## src/rtl/sub_pkg.sv

```systemverilog
// Shared types and sizing helpers for the bit-serial subtractor.
package sub_pkg;

  localparam int MAX_WIDTH = 32;
  localparam int MIN_CNT_W = 1;

  typedef enum logic [1:0] {
    IDLE = 2'd0,
    RUN  = 2'd1,
    DONE = 2'd2
  } state_t;

  // A one-bit operand still needs a one-bit counter so the vector stays legal.
  function automatic int cnt_width(input int w);
    return (w > 1) ? $clog2(w) : MIN_CNT_W;
  endfunction

endpackage

```

## src/rtl/full_sub_cell.sv

```systemverilog
// Combinational 1-bit full subtractor: d = x - y - bin, with borrow out.
module full_sub_cell (
  input  logic x,
  input  logic y,
  input  logic bin,
  output logic d,
  output logic bout
);

  assign d    = x ^ y ^ bin;
  assign bout = (~x & y) | (~(x ^ y) & bin);

endmodule

```

## src/rtl/serial_subtractor.sv

```systemverilog
// Bit-serial unsigned subtractor, LSB first, with start/busy/done handshake.
module serial_subtractor
  import sub_pkg::*;
#(
  parameter int WIDTH = 4
) (
  input  logic             clk,
  input  logic             rst_n,
  input  logic             start,
  input  logic [WIDTH-1:0] a,
  input  logic [WIDTH-1:0] b,
  output logic             busy,
  output logic             done,
  output logic [WIDTH-1:0] diff,
  output logic             borrow
);

  localparam int CNT_W = cnt_width(WIDTH);
  localparam logic [CNT_W-1:0] LAST_BIT = CNT_W'(WIDTH - 1);

  state_t           state_q;
  state_t           state_d;
  logic [WIDTH-1:0] a_q;
  logic [WIDTH-1:0] b_q;
  logic [WIDTH-1:0] diff_q;
  logic [WIDTH-1:0] diff_nxt;
  logic [CNT_W-1:0] cnt_q;
  logic             br_q;
  logic             borrow_q;
  logic             d_bit;
  logic             bout_bit;
  logic             accept;
  logic             last;

  assign accept = start && ((state_q == IDLE) || (state_q == DONE));
  assign last   = (cnt_q == LAST_BIT);

  always_ff @(posedge clk or negedge rst_n) begin
    if (!rst_n) begin
      state_q <= IDLE;
    end else begin
      state_q <= state_d;
    end
  end

  always_comb begin
    state_d = state_q;
    unique case (state_q)
      IDLE:    if (start) state_d = RUN;
      RUN:     if (last)  state_d = DONE;
      DONE:    state_d = start ? RUN : IDLE;
      default: state_d = IDLE;
    endcase
  end

  always_comb begin
    busy = (state_q == RUN);
    done = (state_q == DONE);
  end

  // Operands are shifted right so the current bit is always at index 0.
  full_sub_cell u_cell (
    .x    (a_q[0]),
    .y    (b_q[0]),
    .bin  (br_q),
    .d    (d_bit),
    .bout (bout_bit)
  );

  generate
    if (WIDTH == 1) begin : g_diff_one
      assign diff_nxt = d_bit;
    end else begin : g_diff_wide
      assign diff_nxt = {d_bit, diff_q[WIDTH-1:1]};
    end
  endgenerate

  always_ff @(posedge clk or negedge rst_n) begin
    if (!rst_n) begin
      a_q      <= '0;
      b_q      <= '0;
      diff_q   <= '0;
      cnt_q    <= '0;
      br_q     <= 1'b0;
      borrow_q <= 1'b0;
    end else if (accept) begin
      a_q   <= a;
      b_q   <= b;
      br_q  <= 1'b0;
      cnt_q <= '0;
    end else if (state_q == RUN) begin
      a_q    <= a_q >> 1;
      b_q    <= b_q >> 1;
      br_q   <= bout_bit;
      diff_q <= diff_nxt;
      // Published borrow only moves on the final bit so it holds across IDLE.
      if (last) begin
        borrow_q <= bout_bit;
      end else begin
        cnt_q <= cnt_q + CNT_W'(1);
      end
    end
  end

  assign diff   = diff_q;
  assign borrow = borrow_q;

endmodule
```

## config.mk

```make
export PLATFORM = ihp-sg13g2
export DESIGN_NAME = serial_subtractor
export DESIGN_NICKNAME = d
export VERILOG_FILES = /design/src/rtl/sub_pkg.sv /design/src/rtl/full_sub_cell.sv /design/src/rtl/serial_subtractor.sv
export SDC_FILE = /design/constraint.sdc
export NUM_CORES = 1
export LEC_CHECK = 0
export ABC_AREA = 1
export BUFFER_PORTS_ARGS = -buffer_cell sg13g2_buf_2
export CAP_MARGIN = 20
export CORE_AREA = 25 25 88 91
export DETAILED_ROUTE_END_ITERATION = 8
export DIE_AREA = 0 0 113 116
export PLACE_DENSITY = 0.69
export SYNTH_ARGS = -nofsm -noshare
export SYNTH_HDL_FRONTEND = slang
export SYNTH_SLANG_ARGS = --single-unit
```

## constraint.sdc

```tcl
create_clock -name clk -period 0.9 [get_ports clk]
set_clock_uncertainty 0.05 [all_clocks]
set_input_delay 0.135 -clock clk [delete_from_list [all_inputs] [get_ports clk]]
set_output_delay 0.135 -clock clk [all_outputs]
set_load 0.02 [all_outputs]
```

# ---- Word-level counts from Yosys, hierarchy flattened
# Index checks and enable logic that the tools add are counted.
dict set report totals {
  register_bits 18
  inputBits 11
  output_inout_bits 7
}
dict set report op_classes {
  eq_ne 6
  add_sub_neg 1
  mux 13
  bitwise_logic 8
  n_reduce_logical 8
}
# op n
set ops {}
lappend ops {{two-way mux 4 bit} 4}
lappend ops {{two-way mux 2 bit} 5}
lappend ops {{case mux 2 bit (3 select lines)} 1}
lappend ops {{AND reduction 2 bit} 3}
lappend ops {{== test 2 bit (second input constant)} 2}
lappend ops {{!= test 2 bit (second input constant)} 2}
lappend ops {{two-way mux 1 bit} 3}
lappend ops {{NOT 1 bit} 3}
lappend ops {{AND reduction 3 bit} 1}
lappend ops {{adder 2 x 1 -> 2 bit (second input constant)} 1}
lappend ops {{AND 1 bit} 2}
lappend ops {{== test 2 x 1 -> 1 bit (second input constant)} 1}
lappend ops {{zero test 2 bit} 1}
lappend ops {{!= test 2 x 1 -> 1 bit (second input constant)} 1}
lappend ops {{nonzero test 2 bit} 1}
lappend ops {{bitwise XOR 1 bit} 2}
lappend ops {{logical AND 1 bit} 1}
lappend ops {{logical OR 1 bit} 1}
lappend ops {{bitwise OR 1 bit} 1}

# ---- Logic depth before layout (Yosys ltp)
# Gate-level depths: netlist of the first run.
dict set report logic_depth {
  word_depth 6
  mapped_depth 7
}

# ---- Hierarchy
# Synthesis of the first run repeated with hierarchy kept, for this count alone.
dict set report unflattened {
  cells_unflattened 97
  area_unflattened_um2 1591.2
}
# mod n_inst seq_area_each_um2 cells_per_inst area_per_inst_um2
set by_module_without_submodules {}
lappend by_module_without_submodules {serial_subtractor 1 881.8 86 1502.3}
lappend by_module_without_submodules {full_sub_cell 1 0.0 11 88.9}

# ---- Worst setup path before layout of the first run
# OpenSTA, ideal clock, no wires.
dict set report synth_timing {
  path_type {register to register}
  start {register state_q[0]}
  end {register diff_q[0] (netlist: diff[0])}
  arrival_ns 0.601
  path_stages_with_launch 5
  setup_time_ns 0.122
  required_ns 0.728
  setup_slack_ns 0.127
  path_buffers 1
  path_cell_list {dfrbpq_1 -> inv_4 -> nor2_2 -> buf_8 -> mux2_1}
}
dict set report synth_via {
  elab_cells_between_ends 7
  classes_between {eq/ne: 2; bitwise: 1; reduce/logical: 4}
}
# element line_no
set synth_lines {}
lappend synth_lines {{start, declared} serial_subtractor.sv:21} ;# state_t state_q;
lappend synth_lines {{start signal, assigned} serial_subtractor.sv:42} ;# state_q <= state_d;
lappend synth_lines {{== test 2 x 1 -> 1 bit} -}
lappend synth_lines {{named net busy} serial_subtractor.sv:12} ;# output logic busy,
lappend synth_lines {{AND reduction 2 bit (no line)} -}
lappend synth_lines {{end signal, assigned} serial_subtractor.sv:95} ;# diff_q <= diff_nxt;
lappend synth_lines {{end, declared} serial_subtractor.sv:25} ;# logic [WIDTH-1:0] diff_q;
# The timed path passes the listed nets, and every way through them passes these cells.
# A chain may end at the register's enable or synchronous reset.

# ---- Final worst setup path of the first run
dict set report layout_timing {
  start {register state_q[0]}
  end {output port busy}
}
dict set report layout_via {
  elab_chain_cells 1
}
# element line_no
set layout_lines {}
lappend layout_lines {{== test 2 x 1 -> 1 bit} serial_subtractor.sv:57} ;# busy = (state_q == RUN);
lappend layout_lines {{end, declared} serial_subtractor.sv:12}
# No other way between the ends.

==> metrics.md, run 1 <==
| Metric | Value |
|---|---|
| Die area | `around 0.013 mm2` |
| Largest family of logic cells by synthesized area | `simple AND/OR/NAND/NOR gates` |
| Multi-input logic area | `492 um2` |
| 1st-iter DRT viols | `42` |
| Setup tns final | `0 ps` |
| Post-synth top area share | `0.594` |
| Grt total ovfl | `0` |
| Final slew viol count | `0` |
| Commonest non-fill, non-tap cell in the layout | `buf_2` |
| Slew at the pin closest to its max-slew limit | `144 ps` |
| Synth-to-Final Area Change | `21.1%` |
| CTS tree | `built` |
| CP Capture Type | `primary output` |
| Well Taps | `0` |
| First-pass GRT wire length | `4.14 mm` |
| Status | `finished clean` |
| Setup crit start kind | `flop` |
| Root Buffer | `buf_2` |
| Fill cell count | `249` |
| Vias per inst | `between 5 and 6` |
| Hold slack | `slightly below 90 ps` |
| Layout cell share with drive strength beyond 1 | `0.306` |
| Placed Area | `0.00165 mm2` |
| Fin worst setup slack | `~29 ps` |
| Arrival time worst endpoint | `just under 700 ps` |
| Wire per inst | `around 22 um` |
| Comb pwr share | `0.370` |
| Sequential share of power | `0.540` |
| Worst R2R End | `b_q[2]` |
| # diodes | `0` |
| Pwr dens | `1810 mW/mm2` |
| Clk sinks | `18` |
| Routability congestion estimate | `approximately 0.52` |
| Max-cap violations | `0` |
| RSZ-0062 raised after global routing | `yes` |
| Port Buffer Count | `17` |
| Die width | `about 110 um` |
| Synth unique cells | `18` |
| Max-fanout violation count | `0` |
| VDD IR max | `47800 uV` |
| Starting utilization of the core area | `0.370` |
| Final WL | `2.65 mm` |
| Initial antenna violation count | `0` |
| Synth Register Bits | `18` |
| Non-Filler Instances | `121` |
| Worst hold start | `a[1]` |
| Simple-gate area share of the yosys netlist | `0.208` |
| Fin crit share | `0.968` |
| Clock-pin slew on the worst setup and hold paths | `50 ps` |
| Final Total Pwr | `3.25 mW` |
| Cell depth of the worst flop-to-flop path | `7` |
| Syn_nets | `100` |
| Placed cell count | `110` |
| Switching pwr | `around 0.95 mW` |
| YS warnings | `1` |
| Most area-consuming cells after synthesis | `dfrbpq_1 59%, nand2_1 8.3%, o21ai_1 5.5%` |
| Most frequent cells in the layout | `25 x buf_2, 17 x dfrbpq_1, 16 x nand2_1` |
| CTS Hold Bufs | `0` |
| Leakage Power | `147 nW` |
| Largest net degree at the start of global routing | `9` |
| Synth area leader | `dfrbpq_1` |
| XOR/XNOR share of the synthesized area | `0` |
| CP max FO | `4` |
| Via count | `around 650` |
| Sw Share | `0.291` |
| Register area | `between 800 and 900 um2` |
| RR Startpoint | `state_q[0]` |
| Final Critical Period | `a little under 900 ps` |
| Hold Vio Cnt, Final | `0` |
| WS Path Type | `flop to primary output` |
| Internal Pwr Total | `between 2 and 2.5 mW` |
| Syn_area_per_cell | `16.7 um2` |
| Mux share of post-synthesis cell area | `0.0122` |
| Post-synthesis sequential area ratio | `0.594` |
| Mapped Cells | `89` |
| Final Cell Area | `between 0.0015 and 0.002 mm2` |
| Num rows | `17` |
| Setup violators final | `0` |
| CTS buffer count | `5` |
| CORE AREA | `roughly 0.004 mm2` |
| Post-layout util | `0.448` |
| DP Wirelength | `2.10 mm` |
| Mapped Area | `0.00148 mm2` |
| Clock Path Buffers | `2` |
| Total GRT Usage | `0.0301` |
| Pre-CTS setup slack | `roughly 63 ps` |
| Compound-Gate Fraction of Synth Area | `0.109` |
| Critical path required time | `~700 ps` |
| WHS Endpoint | `a_q[1]` |
| Worst min-delay path category | `primary input to flop` |
| Slew Limit Headroom | `0.943` |
| Nets | `around 130` |
| WHS Path Cells | `3` |
| R2r setup slk | `about 40 ps` |
| Post-route DRC | `0` |
| Vias in the first global route | `676` |
| Post-DRT Antenna Nets | `0` |
| Clock share of power | `0.090` |
| H-tree levels | `2` |
| Initial DRT Pass Iterations | `4` |
| Skew-Pair Late Insertion Delay | `approximately 190 ps` |
| Die Y-Extent | `roughly 120 um` |
| Ports | `18` |
| Fmax | `about 1.1 GHz` |
## power by group through the flow
| stage | clock network, mW | logic [mW] | registers [mW] |
|---|---|---|---|
| finish | 0.293 | 1.20 | 1.75 |
| CTS | 0.301 | 1.07 | 1.75 |
| detailed placement | 0 | 0.989 | 1.77 |
| global placement | 0 | 0.961 | 1.75 |
| global route | 0.335 | 1.34 | 1.78 |
| floorplan | 0 | 0.681 | 1.79 |
## metal layers
metal | global-route usage | wire length, um | vias up
Metal3 | 0.0538 | 1320 | 8
Metal2 | 0.0675 | 1290 | 282
Metal4 | 0 | 35 | 0
Metal5 | 0 | 0 | -
Metal1 | - | - | 359
## worst max-delay path: stages, from the launching register on
cell,delay (ps)
dfrbpq_2,210
inv_4,30
nor2_2,90
buf_8,100
buf_8,70
## cells in the mapped netlist, drive strengths merged
cell / n
a21o: 1
a21oi: 5
a22oi: 2
buf: 2
dfrbpq: 18
inv: 12
mux2: 1
nand2: 18
nand2b: 2
nand3: 2
nor2: 13
nor2b: 2
nor3: 2
o21ai: 9
## state kept, by name, indices dropped and copies added, names as in the netlist
register and count:
diff 4, br_q 1, cnt_q 2, a_q 4, state_q 2, borrow 1, b_q 4
## how the worst max path moves through the flow
stage | start | to | cells after the start
floorplan | state_q[0] | diff[0] | 4
global placement | state_q[0] | a_q[2] | 5
detailed placement | state_q[0] | a_q[2] | 5
CTS | state_q[0] | busy | 4
global route | state_q[0] | busy | 4
finish | state_q[0] | busy | 4
## logic make-up after synthesis
| family | count (synthesis) |
|---|---|
| AO/OA/AOI/OAI | 17 |
| buffers and inverters | 14 |
| multiplexers | 1 |
| flip-flops | 18 |
| AND/OR/NAND/NOR | 39 |
## area by class of cell
type,count,share of cell area
clock buffers,5,0.0252
clock inverters,2,0.00605
inverters,12,0.0434
multi-input cells,57,0.273
flip-flops and latches,18,0.491
repair buffers,27,0.160
## what timing repair did
action,in CTS,in global routing
pin swaps,1,1
resized for setup,3,8
setup buffers,1,3
setup endpoints to repair,1,9
(Power assumes the default switching activity.)
==> run 2: changes to the inputs <==
PLACE_DENSITY = not set   (was 0.69)
==> metrics.md, run 2 (synthesis results as in run 1) <==
| Metric | Value |
|---|---|
| RSZ-0062 raised after global routing | `yes` |
| Post-route DRC | `0 (unchanged)` |
| Worst min-delay path category | `primary input to asynchronous set/reset pin` |
| Well Taps | `0 (unchanged)` |
| Setup violators final | `0 (unchanged)` |
| WS Path Type | `flop to flop` |
| Clock Path Buffers | `2 (unchanged)` |
| R2r setup slk | `40 ps (about the same)` |
| Worst-path cell chain | `inv_4 -> nor2_2 -> buf_2 -> inv_4 -> nand2_2 -> nand2_2 -> o21ai_1` |
| Non-Filler Instances | `120 (-0.83%)` |
| Pwr dens | `1790 mW/mm2 (-1.1%)` |
| Layout cell share with drive strength beyond 1 | `0.342 (+0.0359)` |
| Final slew viol count | `0 (unchanged)` |
| Vias per inst | `5.25 (-2.1%)` |
| Routability congestion estimate | `0.510 (-2.0%)` |
| Num rows | `17 (unchanged)` |
| Final Critical Period | `863 ps (-7.80 ps)` |
| Nets | `131 (-0.76%)` |
| Synth-to-Final Area Change | `20.7%` |
| Crit path max-delay family | `simple AND/OR/NAND/NOR gates` |
| Largest net degree at the start of global routing | `9 (unchanged)` |
| Fin worst setup slack | `36.8 ps (+7.80 ps)` |
| Grt total ovfl | `0 (unchanged)` |
| Slew Limit Headroom | `0.940 (-0.00253)` |
| Setup crit start kind | `flop` |
| Setup tns final | `0 ps (unchanged)` |
| Fill cell count | `253 (+1.6%)` |
| Status | `finished clean` |
| CTS buffer count | `5 (unchanged)` |
| CTS tree | `built` |
| Worst path bufs/invs | `3 (unchanged)` |
| Worst R2R End | `a_q[2]` |
| Vias in the first global route | `706 (+4.4%)` |
| DP Wirelength | `2.07 mm (-1.1%)` |
| Max-fanout violation count | `0 (unchanged)` |
| Total GRT Usage | `0.0308 (+0.000783)` |
| Critical path required time | `910 ps (+200 ps)` |
| Arrival time worst endpoint | `880 ps (+190 ps)` |
| Final WL | `2.57 mm (-2.9%)` |
| Root Buffer | `buf_2` |
| Most frequent cells in the layout | `26 x buf_2, 17 x dfrbpq_1, 14 x nand2_1` |
| Leakage Power | `147 nW (about the same)` |
| VDD IR max | `13900 uV (-71%)` |
| Die Y-Extent | `116 um (unchanged)` |
| Fin crit share | `0.959 (-0.00867)` |
| Slowest-stage cell, CP | `dfrbpq_2` |
| Hold Vio Cnt, Final | `0 (unchanged)` |
| Slew at the pin closest to its max-slew limit | `150 ps (+6.35 ps)` |
| Max-cap violations | `0 (unchanged)` |
| Ports | `18 (unchanged)` |
| CP Capture Type | `flop` |
| Placed cell count | `110 (unchanged)` |
| 1st-iter DRT viols | `41 (-2.4%)` |
| Largest stage delay, worst path | `210 ps (about the same)` |
| CORE AREA | `0.00401 mm2 (unchanged)` |
| Port Buffer Count | `17 (unchanged)` |
| Wire per inst | `21.4 um (-2.1%)` |
| Pre-CTS setup slack | `56.2 ps (-7.00 ps)` |
| Clock-pin slew on the worst setup and hold paths | `60 ps (about the same)` |
| H-tree levels | `2 (unchanged)` |
| CP max FO | `7 (+3)` |
| First-pass GRT wire length | `4.32 mm (+4.3%)` |
| Initial antenna violation count | `0 (unchanged)` |
| Clk sinks | `18 (unchanged)` |
| Commonest non-fill, non-tap cell in the layout | `buf_2` |
| Initial DRT Pass Iterations | `2 (-2)` |
| RR Startpoint | `state_q[0]` |
| Die width | `113 um (unchanged)` |
| Post-DRT Antenna Nets | `0 (unchanged)` |
| Starting utilization of the core area | `0.370 (unchanged)` |
| CTS Hold Bufs | `0 (unchanged)` |
| Cell depth of the worst flop-to-flop path | `7 (unchanged)` |
| Skew-Pair Late Insertion Delay | `190 ps (about the same)` |
| Via count | `630 (-2.9%)` |
| # diodes | `0 (unchanged)` |
| Die area | `0.0131 mm2 (unchanged)` |
| Fmax | `1.16 GHz (+0.90%)` |
## run 2: timing repair
action	CTS	global route
setup endpoints to repair	1	8
pin swaps	1	1
setup buffers	1	2
resized for setup	4	12
## run 2: per-stage QoR
step	util	total power [mW]	hold WS, ps	instance area, um2
2_1_floorplan	-	2.47	182	1480
3_3_place_gp	0.411	2.72	236	1650
3_5_place_dp	0.411	2.75	236	1650
4_1_cts	0.431	3.10	74.2	1730
5_1_grt	0.447	3.44	50.6	1790
6_report	0.447	3.20	79.6	1790
## run 2: layer usage
layer | routed length (um) | up-vias | global-route usage
Metal5 | 0 | - | 0
Metal4 | 17 | 0 | 0
Metal3 | 1230 | 4 | 0.0557
Metal2 | 1320 | 269 | 0.0686
Metal1 | - | 357 | -
## run 2: where the power goes
group          internal (mW)  switching (mW)  total (mW)
combinational          0.526           0.632        1.16
clock                  0.117           0.175       0.292
sequential              1.61           0.137        1.75
## run 2: layout make-up
| type | instances | area, um2 | share of cell area |
|---|---|---|---|
| inverter | 12 | 78.0 | 0.0436 |
| multi-input combinational | 57 | 513 | 0.287 |
| timing repair buffer | 26 | 259 | 0.145 |
| clock inverter | 2 | 10.9 | 0.00608 |
| clock buffer | 5 | 45.4 | 0.0253 |
| sequential | 18 | 884 | 0.493 |
## run 2: worst max-delay path by stage
stage	startpoint	to	cells after the start
detailed placement	state_q[0]	diff[0]	4
global route	state_q[0]	busy	4
finish	state_q[0]	a_q[2]	7
global placement	state_q[0]	diff[0]	4
floorplan	state_q[0]	diff[0]	4
CTS	state_q[0]	busy	4
==> run 3: changes to the inputs <==
==> constraint.sdc (replaced) <==
create_clock -name clk -period 0.9 [get_ports clk]
set_clock_uncertainty 0.05 [all_clocks]
set_input_delay 0.225 -clock clk [delete_from_list [all_inputs] [get_ports clk]]
set_output_delay 0.225 -clock clk [all_outputs]
set_load 0.02 [all_outputs]
==> metrics.md, run 3 (synthesis results as in run 1) <==
| Metric | Value |
|---|---|
| Setup violators final | `0 (unchanged)` |
| Fill cell count | `243 (-4.0%)` |
| Via count | `664 (+5.4%)` |
| Final Total Pwr | `3.22 mW (+0.46%)` |
| Skew-Pair Late Insertion Delay | `190 ps (about the same)` |
| Die width | `113 um (unchanged)` |
| Vias in the first global route | `715 (+1.3%)` |
| Die Y-Extent | `116 um (unchanged)` |
| Setup tns final | `0 ps (unchanged)` |
| Clk sinks | `18 (unchanged)` |
| Pre-CTS setup slack | `-10.2 ps (-66.4 ps)` |
| H-tree levels | `2 (unchanged)` |
| VDD IR max | `14000 uV (+0.18%)` |
| Critical path required time | `620 ps (-290 ps)` |
| Synth-to-Final Area Change | `20.5%` |
| Vias per inst | `5.53 (+5.4%)` |
| Die area | `0.0131 mm2 (unchanged)` |
| Most frequent cells in the layout | `27 x buf_2, 16 x dfrbpq_1, 13 x nand2_1` |
| Num rows | `17 (unchanged)` |
| Total GRT Usage | `0.0315 (+0.000705)` |
| Wire per inst | `23.3 um (+8.8%)` |
| Slew Limit Headroom | `0.943 (+0.00247)` |
| RSZ-0062 raised after global routing | `yes` |
| Arrival time worst endpoint | `610 ps (-270 ps)` |
| CP max FO | `4 (-3)` |
| 1st-iter DRT viols | `46 (+12%)` |
| Fmax | `1.12 GHz (-2.9%)` |
| Well Taps | `0 (unchanged)` |
| Fin worst setup slack | `10.7 ps (-26.1 ps)` |
| Final Critical Period | `889 ps (+26.1 ps)` |
| Commonest non-fill, non-tap cell in the layout | `buf_2` |
| First-pass GRT wire length | `4.45 mm (+3.0%)` |
| Metal4 wire len | `60 um (+250%)` |
| Largest net degree at the start of global routing | `9 (unchanged)` |
| Cell depth of the worst flop-to-flop path | `7 (unchanged)` |
| Port Buffer Count | `17 (unchanged)` |
| Clock Path Buffers | `2 (unchanged)` |
| Clock-pin slew on the worst setup and hold paths | `60 ps (about the same)` |
| Layout cell share with drive strength beyond 1 | `0.367 (+0.0250)` |
| Status | `finished clean` |
| CTS tree | `built` |
| Placed Area | `0.00165 mm2 (+0.44%)` |
| Ports | `18 (unchanged)` |
| Max-cap violations | `0 (unchanged)` |
| Routability congestion estimate | `0.507 (-0.59%)` |
| CP Capture Type | `primary output` |
| Nets | `131 (unchanged)` |
| Slew at the pin closest to its max-slew limit | `144 ps (-6.19 ps)` |
| Starting utilization of the core area | `0.370 (unchanged)` |
| CORE AREA | `0.00401 mm2 (unchanged)` |
| # diodes | `0 (unchanged)` |
| Post-layout util | `0.446 (-0.000452)` |
| WS Path Type | `flop to primary output` |
| Final WL | `2.80 mm (+8.8%)` |
| Hold Vio Cnt, Final | `0 (unchanged)` |
| CTS buffer count | `5 (unchanged)` |
| Post-DRT Antenna Nets | `0 (unchanged)` |
| Grt total ovfl | `0 (unchanged)` |
| Root Buffer | `buf_2` |
| Pwr dens | `1800 mW/mm2 (+0.56%)` |
| Initial DRT Pass Iterations | `4 (+2)` |
| Final Cell Area | `0.00179 mm2 (-0.10%)` |
| DP Wirelength | `2.10 mm (+1.2%)` |
| Worst min-delay path category | `primary input to asynchronous set/reset pin` |
| Initial antenna violation count | `0 (unchanged)` |
| Fin crit share | `0.988 (+0.0290)` |
| Leakage Power | `148 nW (+0.97%)` |
| Metal3 wire len | `1.27 mm (+2.8%)` |
| Final slew viol count | `0 (unchanged)` |
| Setup crit start kind | `flop` |
| Max-fanout violation count | `0 (unchanged)` |
| Highest Signal Layer | `Metal4` |
| Metal2 WL | `1.47 mm (+11%)` |
| Post-route DRC | `0 (unchanged)` |
==> run 3: what timing repair did <==
action,4_1_cts,5_1_grt
hold buffers,0,0
endpoints found under the setup margin,1,12
resized for setup,3,13
cloned,0,0
pin swaps,1,2
setup buffers,1,1
==> run 3: power breakdown <==
group / internal (mW) / total (mW) / switching [mW]
combinational: 0.507 / 1.16 / 0.655
clock: 0.117 / 0.292 / 0.175
sequential: 1.62 / 1.76 / 0.145
total: 2.24 / 3.22 / 0.976
==> run 3: layer usage <==
layer | global-route usage | up-vias
Metal1 | - | 359
Metal2 | 0.0742 | 290
Metal3 | 0.0538 | 15
Metal4 | 0 | 0
Metal5 | 0 | -
==> run 3: final timing paths <==
kind,startpoint,endpoint,slack [ps]
hold / removal,rst_n,br_q,190
hold reg to reg,b_q[2],b_q[2],260
max in group asynchronous,rst_n,diff[1],410
setup reg to reg,state_q[0],a_q[0],30
setup / recovery,state_q[0],busy,10
min in group clk,a[3],a_q[3],190
==> run 3: worst max-delay path, stage by stage (launching register included) <==
cell and delay (ps):
dfrbpq_2 210, inv_4 30, nor2_2 90, buf_8 100
==> run 3: per-stage QoR <==
stage          hold slack [ps]  instances
2_1_floorplan              218         89
3_3_place_gp               232        111
3_5_place_dp               234        111
4_1_cts                    176        119
5_1_grt                    163        120
6_report                   186        120
==> run 3: cell type report <==
type,count,area (um2),area share
Clock buffer,5,45.4,0.0254
Timing Repair Buffer,26,252,0.141
Inverter,12,78.0,0.0436
Sequential cell,18,885,0.495
Multi-Input combinational cell,57,517,0.289
Clock inverter,2,10.9,0.00609
